### config.mk
export PLATFORM = ihp-sg13g2
export DESIGN_NAME = ex_mem_reg
export DESIGN_NICKNAME = d
export VERILOG_FILES = /design/src/rtl/ex_mem_reg.sv
export SDC_FILE = /design/constraint.sdc
export NUM_CORES = 1
export LEC_CHECK = 0
export ABC_AREA = 1
export BUFFER_PORTS_ARGS = -buffer_cell sg13g2_buf_2
export CAP_MARGIN = 10
export CORE_MARGIN = 25
export CORE_UTILIZATION = 37
export CTS_CLUSTER_DIAMETER = 100
export DETAILED_ROUTE_END_ITERATION = 12
export GPL_ROUTABILITY_DRIVEN = 0
export GPL_TIMING_DRIVEN = 0
export PLACE_DENSITY_LB_ADDON = 0.05
export SYNTH_ARGS = -nofsm -noshare
export SYNTH_HDL_FRONTEND = slang
export SYNTH_SLANG_ARGS = --single-unit
### constraint.sdc
create_clock -name clk -period 1.9 [get_ports clk]
set_input_delay 0.285 -clock clk [delete_from_list [all_inputs] [get_ports clk]]
set_output_delay 0.285 -clock clk [all_outputs]
set_load 0.01 [all_outputs]
### src/rtl/ex_mem_reg.sv
// EX/MEM pipeline register with stall/flush control, forwarding exports and saturating debug counters.
// Optional alignment check on memory accesses is enabled by defining EX_MEM_ALIGN_CHECK_EN.
module ex_mem_reg #(
    parameter int DATA_W = 32,
    parameter int REG_AW = 5,
    parameter int CNT_W  = 16
) (
    input  logic              clk,
    input  logic              rst_n,
    input  logic              stall,
    input  logic              flush,
    input  logic              in_valid,
    input  logic [DATA_W-1:0] in_alu_result,
    input  logic [DATA_W-1:0] in_write_data,
    input  logic [DATA_W-1:0] in_branch_target,
    input  logic [REG_AW-1:0] in_write_back_destination,
    input  logic              in_mem_to_reg,
    input  logic              in_mem_write,
    input  logic              in_mem_read,
    input  logic              in_reg_write,
    input  logic              in_branch,
    input  logic              in_zero,
    input  logic [1:0]        in_load_mode,
    output logic              valid_out,
    output logic [DATA_W-1:0] address_out,
    output logic [DATA_W-1:0] write_data_out,
    output logic [DATA_W-1:0] branch_target_out,
    output logic [REG_AW-1:0] write_back_destination_out,
    output logic              mem_to_reg_out,
    output logic              mem_write_out,
    output logic              mem_read_out,
    output logic              reg_write_out,
    output logic              branch_out,
    output logic              zero_out,
    output logic [1:0]        load_mode_out,
    output logic              pc_src,
    output logic              fwd_reg_write,
    output logic              fwd_is_load,
    output logic [CNT_W-1:0]  stall_count,
    output logic [CNT_W-1:0]  bubble_count
`ifdef EX_MEM_ALIGN_CHECK_EN
    ,
    output logic              misalign_out
`endif
);

    logic              valid_q, valid_d;
    logic [DATA_W-1:0] addr_q, addr_d;
    logic [DATA_W-1:0] wdata_q, wdata_d;
    logic [DATA_W-1:0] btgt_q, btgt_d;
    logic [REG_AW-1:0] dest_q, dest_d;
    logic              m2r_q, m2r_d;
    logic              mwr_q, mwr_d;
    logic              mrd_q, mrd_d;
    logic              rwr_q, rwr_d;
    logic              br_q, br_d;
    logic              zero_q, zero_d;
    logic [1:0]        lmode_q, lmode_d;
    logic [CNT_W-1:0]  stall_cnt_q, stall_cnt_d;
    logic [CNT_W-1:0]  bubble_cnt_q, bubble_cnt_d;

`ifdef EX_MEM_ALIGN_CHECK_EN
    logic misalign_q, misalign_d;
    logic misaligned;

    assign misaligned = (in_mem_read | in_mem_write) &
                        (((in_load_mode == 2'b00) & (in_alu_result[1:0] != 2'b00)) |
                         ((in_load_mode == 2'b01) & in_alu_result[0]));
`endif

    always_comb begin
        valid_d      = valid_q;
        addr_d       = addr_q;
        wdata_d      = wdata_q;
        btgt_d       = btgt_q;
        dest_d       = dest_q;
        m2r_d        = m2r_q;
        mwr_d        = mwr_q;
        mrd_d        = mrd_q;
        rwr_d        = rwr_q;
        br_d         = br_q;
        zero_d       = zero_q;
        lmode_d      = lmode_q;
        stall_cnt_d  = stall_cnt_q;
        bubble_cnt_d = bubble_cnt_q;
`ifdef EX_MEM_ALIGN_CHECK_EN
        misalign_d   = misalign_q;
`endif
        if (flush || (!stall && !in_valid)) begin
            // Bubble: flush, or a load of an empty EX slot.
            valid_d = 1'b0;
            addr_d  = '0;
            wdata_d = '0;
            btgt_d  = '0;
            dest_d  = '0;
            m2r_d   = 1'b0;
            mwr_d   = 1'b0;
            mrd_d   = 1'b0;
            rwr_d   = 1'b0;
            br_d    = 1'b0;
            zero_d  = 1'b0;
            lmode_d = 2'b00;
`ifdef EX_MEM_ALIGN_CHECK_EN
            misalign_d = 1'b0;
`endif
            if (flush && (bubble_cnt_q != '1))
                bubble_cnt_d = bubble_cnt_q + CNT_W'(1);
        end else if (stall) begin
            if (stall_cnt_q != '1)
                stall_cnt_d = stall_cnt_q + CNT_W'(1);
        end else begin
            valid_d = 1'b1;
            addr_d  = in_alu_result;
            wdata_d = in_write_data;
            btgt_d  = in_branch_target;
            dest_d  = in_write_back_destination;
            m2r_d   = in_mem_to_reg;
            mwr_d   = in_mem_write;
            mrd_d   = in_mem_read;
            rwr_d   = in_reg_write;
            br_d    = in_branch;
            zero_d  = in_zero;
            lmode_d = in_load_mode;
`ifdef EX_MEM_ALIGN_CHECK_EN
            misalign_d = misaligned;
            if (misaligned) begin
                mwr_d = 1'b0;
                mrd_d = 1'b0;
                rwr_d = 1'b0;
            end
`endif
        end
    end

    always_ff @(posedge clk or negedge rst_n) begin
        if (!rst_n) begin
            valid_q      <= 1'b0;
            addr_q       <= '0;
            wdata_q      <= '0;
            btgt_q       <= '0;
            dest_q       <= '0;
            m2r_q        <= 1'b0;
            mwr_q        <= 1'b0;
            mrd_q        <= 1'b0;
            rwr_q        <= 1'b0;
            br_q         <= 1'b0;
            zero_q       <= 1'b0;
            lmode_q      <= 2'b00;
            stall_cnt_q  <= '0;
            bubble_cnt_q <= '0;
`ifdef EX_MEM_ALIGN_CHECK_EN
            misalign_q   <= 1'b0;
`endif
        end else begin
            valid_q      <= valid_d;
            addr_q       <= addr_d;
            wdata_q      <= wdata_d;
            btgt_q       <= btgt_d;
            dest_q       <= dest_d;
            m2r_q        <= m2r_d;
            mwr_q        <= mwr_d;
            mrd_q        <= mrd_d;
            rwr_q        <= rwr_d;
            br_q         <= br_d;
            zero_q       <= zero_d;
            lmode_q      <= lmode_d;
            stall_cnt_q  <= stall_cnt_d;
            bubble_cnt_q <= bubble_cnt_d;
`ifdef EX_MEM_ALIGN_CHECK_EN
            misalign_q   <= misalign_d;
`endif
        end
    end

    assign valid_out                  = valid_q;
    assign address_out                = addr_q;
    assign write_data_out             = wdata_q;
    assign branch_target_out          = btgt_q;
    assign write_back_destination_out = dest_q;
    assign mem_to_reg_out             = m2r_q;
    assign mem_write_out              = mwr_q;
    assign mem_read_out               = mrd_q;
    assign reg_write_out              = rwr_q;
    assign branch_out                 = br_q;
    assign zero_out                   = zero_q;
    assign load_mode_out              = lmode_q;
    assign stall_count                = stall_cnt_q;
    assign bubble_count               = bubble_cnt_q;
`ifdef EX_MEM_ALIGN_CHECK_EN
    assign misalign_out               = misalign_q;
`endif

    // Hazard-unit exports depend only on registered state.
    assign pc_src        = valid_q & br_q & zero_q;
    assign fwd_reg_write = valid_q & rwr_q & (dest_q != '0);
    assign fwd_is_load   = valid_q & mrd_q;

endmodule

==> flow_summary.json <==
{
  "status": "finished with violations",
  "violations": "max-fanout violations",
  "syn_avg_cell_area_um2": 16.6,
  "finalSetupViolations": 0,
  "synthCells": 683,
  "die-area_um2": 50500,
  "p_per_area_nw_per_um2": 539,
  "wl_metal3_mm": 14.3,
  "cts.clk_slew.worst_paths_ns": 0.02,
  "antenna_found_initial": 0,
  "fin_cells": 1087,
  "ios": 259,
  "ctsHoldBuffers": 0,
  "dp_hpwl_mm": 24.9,
  "worst_path_most_repeated_cell": "buf_1",
  "fin_hold_ws_ns": 0.0905,
  "diodes": 0,
  "final_common_cell": "buf_2",
  "row_count": 45,
  "ys_seq_area_frac": 0.615,
  "max_freq_mhz": 557,
  "syn2layout_area_growth_pct": 40.4,
  "skew_ns": 0.00457,
  "slew_headroom": 0.901,
  "worstSetupPathType": "flip-flop to flip-flop",
  "start_util": 0.381,
  "synth_top_cell_by_area": "dfrbpq_1",
  "worst_pin_slew_ns": 0.247,
  "num_vias": 5607,
  "start_kind": "flip-flop",
  "place_area_um2": 14000,
  "viasPerCell": 5.16,
  "port_buffers": 257,
  "fin_ws_ns": 0.104,
  "wl_metal4_um": 373,
  "drv_fanout": 1,
  "drt-metal2-wl_mm": 16.5,
  "netlist_area_um2": 11300,
  "wire_per_inst_um": 28.7,
  "post-route-period-util": 0.945,
  "postLayoutCellArea_um2": 15900,
  "cts.sinks": 142,
  "grt_pass1_vias": 5872,
  "critPathLaunch": "stall_count[1]$_DFFE_PN0P_",
  "cts_tree": "done",
  "grt_first_pass_wirelength_mm": 44.8,
  "irDropWorstVdd_mv": 10.3,
  "required_ns": 2.14,
  "yosysUniqueCellTypes": 23,
  "drt_wl_total_mm": 31.2,
  "tapCellCount": 0,
  "synth_top_area_share": 0.615,
  "cpMaxStageDelayCell": "dfrbpq_2",
  "crit_path_max_incr_delay_ns": 0.20,
  "grt_overflow": 0,
  "grt_use_total": 0.0805,
  "dr.pass1.iters": 4,
  "dp.cells": 997,
  "regToRegStartpoint": "stall_count[1]$_DFFE_PN0P_",
  "arrival_ns": 2.04,
  "htree_num_levels": 5,
  "ys_ff_latch": 142,
  "ys_warn_count": 1,
  "synthTopCellsByArea": "dfrbpq_1 62%, nand2_1 10%, o21ai_1 9.1%",
  "r2r-end": "stall_count[12]$_DFFE_PN0P_",
  "chipWidth_um": 225,
  "final_cell_mix": "263 x buf_2, 155 x nand2_1, 140 x inv_1, 137 x dfrbpq_1, 114 x o21ai_1",
  "pre_cts_slack_ns": -0.250,
  "hold_violations": 0,
  "period_needed_ns": 1.80,
  "ff2ff_setup_slack_ns": 0.10,
  "maxSlewViolCount": 0,
  "drive_above_1_share": 0.314,
  "cts_buffer_depth": 3,
  "dieHeight_um": 225,
  "path_cells": "nand2_2 > nor3_2 > nand4_1 > nor3_2 > nand4_1 > buf_2 > buf_1 > buf_1 > buf_1 > buf_1 > buf_1 > buf_1 > buf_1 > buf_1 > xnor2_1 > nand3_1 > nand2_1",
  "core-area_um2": 29600,
  "drt_iter0_drc": 228,
  "r2r_cells": 17,
  "synthFlopType": "dfrbpq_1",
  "p_leak_nw": 965,
  "drv_cap": 0,
  "cts_buffers": 49,
  "grt_start_max_net_pins": 17,
  "hp-class": "input pin to flip-flop",
  "nNetsFinal": 1189,
  "cp_max_fo": 4,
  "drc": 0,
  "cp-end-kind": "flip-flop",
  "root_buffer": "buf_8",
  "postRouteAntennaNets": 0,
  "endpoint": "stall_count[12]$_DFFE_PN0P_",
  "clk_latency_ns": 0.37,
  "syn-num-nets": 797
}
flip-flops by register name, summed over array words and instances, names as in the netlist:
signal                      cells
address_out                    32
branch_out                      1
branch_target_out              32
bubble_count                   16
load_mode_out                   2
mem_read_out                    1
mem_to_reg_out                  1
mem_write_out                   1
reg_write_out                   1
stall_count                    16
valid_out                       1
write_back_destination_out      5
write_data_out                 32
zero_out                        1
per-stage QoR:
stage / TNS, ns / utilization / power, mW
5_1_grt: -0.0686 / 0.536 / 8.83
3_5_place_dp: -11.47 / 0.474 / 4.99
4_1_cts: 0 / 0.531 / 8.60
3_3_place_gp: -61.01 / 0.460 / 4.97
6_report: 0 / 0.536 / 8.55
2_1_floorplan: 0 / - / 4.63
worst min-delay path by stage:
| stage | startpoint | end | slack [ns] | cells past startpoint |
|---|---|---|---|---|
| finish | in_branch_target[20] | branch_target_out[20]$_DFFE_PN0P_ | 0.09 | 3 |
| global route | in_alu_result[11] | address_out[11]$_DFFE_PN0P_ | 0.06 | 3 |
| CTS | in_branch_target[22] | branch_target_out[22]$_DFFE_PN0P_ | 0.06 | 3 |
| detailed placement | write_data_out[23]$_DFFE_PN0P_ | write_data_out[23]$_DFFE_PN0P_ | 0.28 | 2 |
| global placement | write_data_out[23]$_DFFE_PN0P_ | write_data_out[23]$_DFFE_PN0P_ | 0.28 | 2 |
| floorplan | address_out[0]$_DFFE_PN0P_ | address_out[0]$_DFFE_PN0P_ | 0.29 | 2 |
critical path, delay by kind of cell (launching register included):
kind	cells	cell delay, ns
AND/OR/NAND/NOR	7	0.76
buffers and inverters	9	0.64
flip-flops	1	0.20
XOR/XNOR	1	0.07
Yosys cell counts (2+ instances only):
master and number:
a21oi_1 7, buf_1 28, buf_2 2, buf_4 2, buf_8 3, dfrbpq_1 142, inv_1 126, nand2_1 159
nand2_2 3, nand3_1 47, nand4_1 3, nor2_1 8, nor2b_1 6, nor2b_2 4, nor3_1 3, nor3_2 3
o21ai_1 114, xnor2_1 11, xor2_1 8
power breakdown:
group | internal [mW] | switching [mW]
Combinational | 0.282 | 0.315
Clock | 2.51 | 1.07
Sequential | 4.27 | 0.0926
logic make-up after synthesis:
group                     share of synthesized area
and+or+nand+nor                               0.170
xor gates and xnor gates                     0.0244
AOI/OAI and AO/OA                            0.0971
buffers and inverters                        0.0931
DFF                                           0.615
layout make-up:
cell class	instances	area, µm²
Fill cell	1696	13800
Multi-Input combinational cell	379	3320
Timing Repair Buffer	341	2960
Inverter	126	686
Buffer	36	367
Sequential cell	142	6970
Clock inverter	14	76.2
Clock buffer	49	1500
layer usage:
layer	GRT usage	vias up	part of all wire
Metal1	-	3045	-
Metal2	0.194	2513	0.53
Metal3	0.133	49	0.46
Metal4	0.000943	0	0.012
Metal5	0	-	0
repair_timing:
| action | CTS | global route |
|---|---|---|
| setup buffers | 16 | 11 |
| setup endpoints to repair | 20 | 26 |
| gates resized for setup | 2 | 14 |
| pin swaps | 5 | 5 |
(Power assumes the default switching activity.)
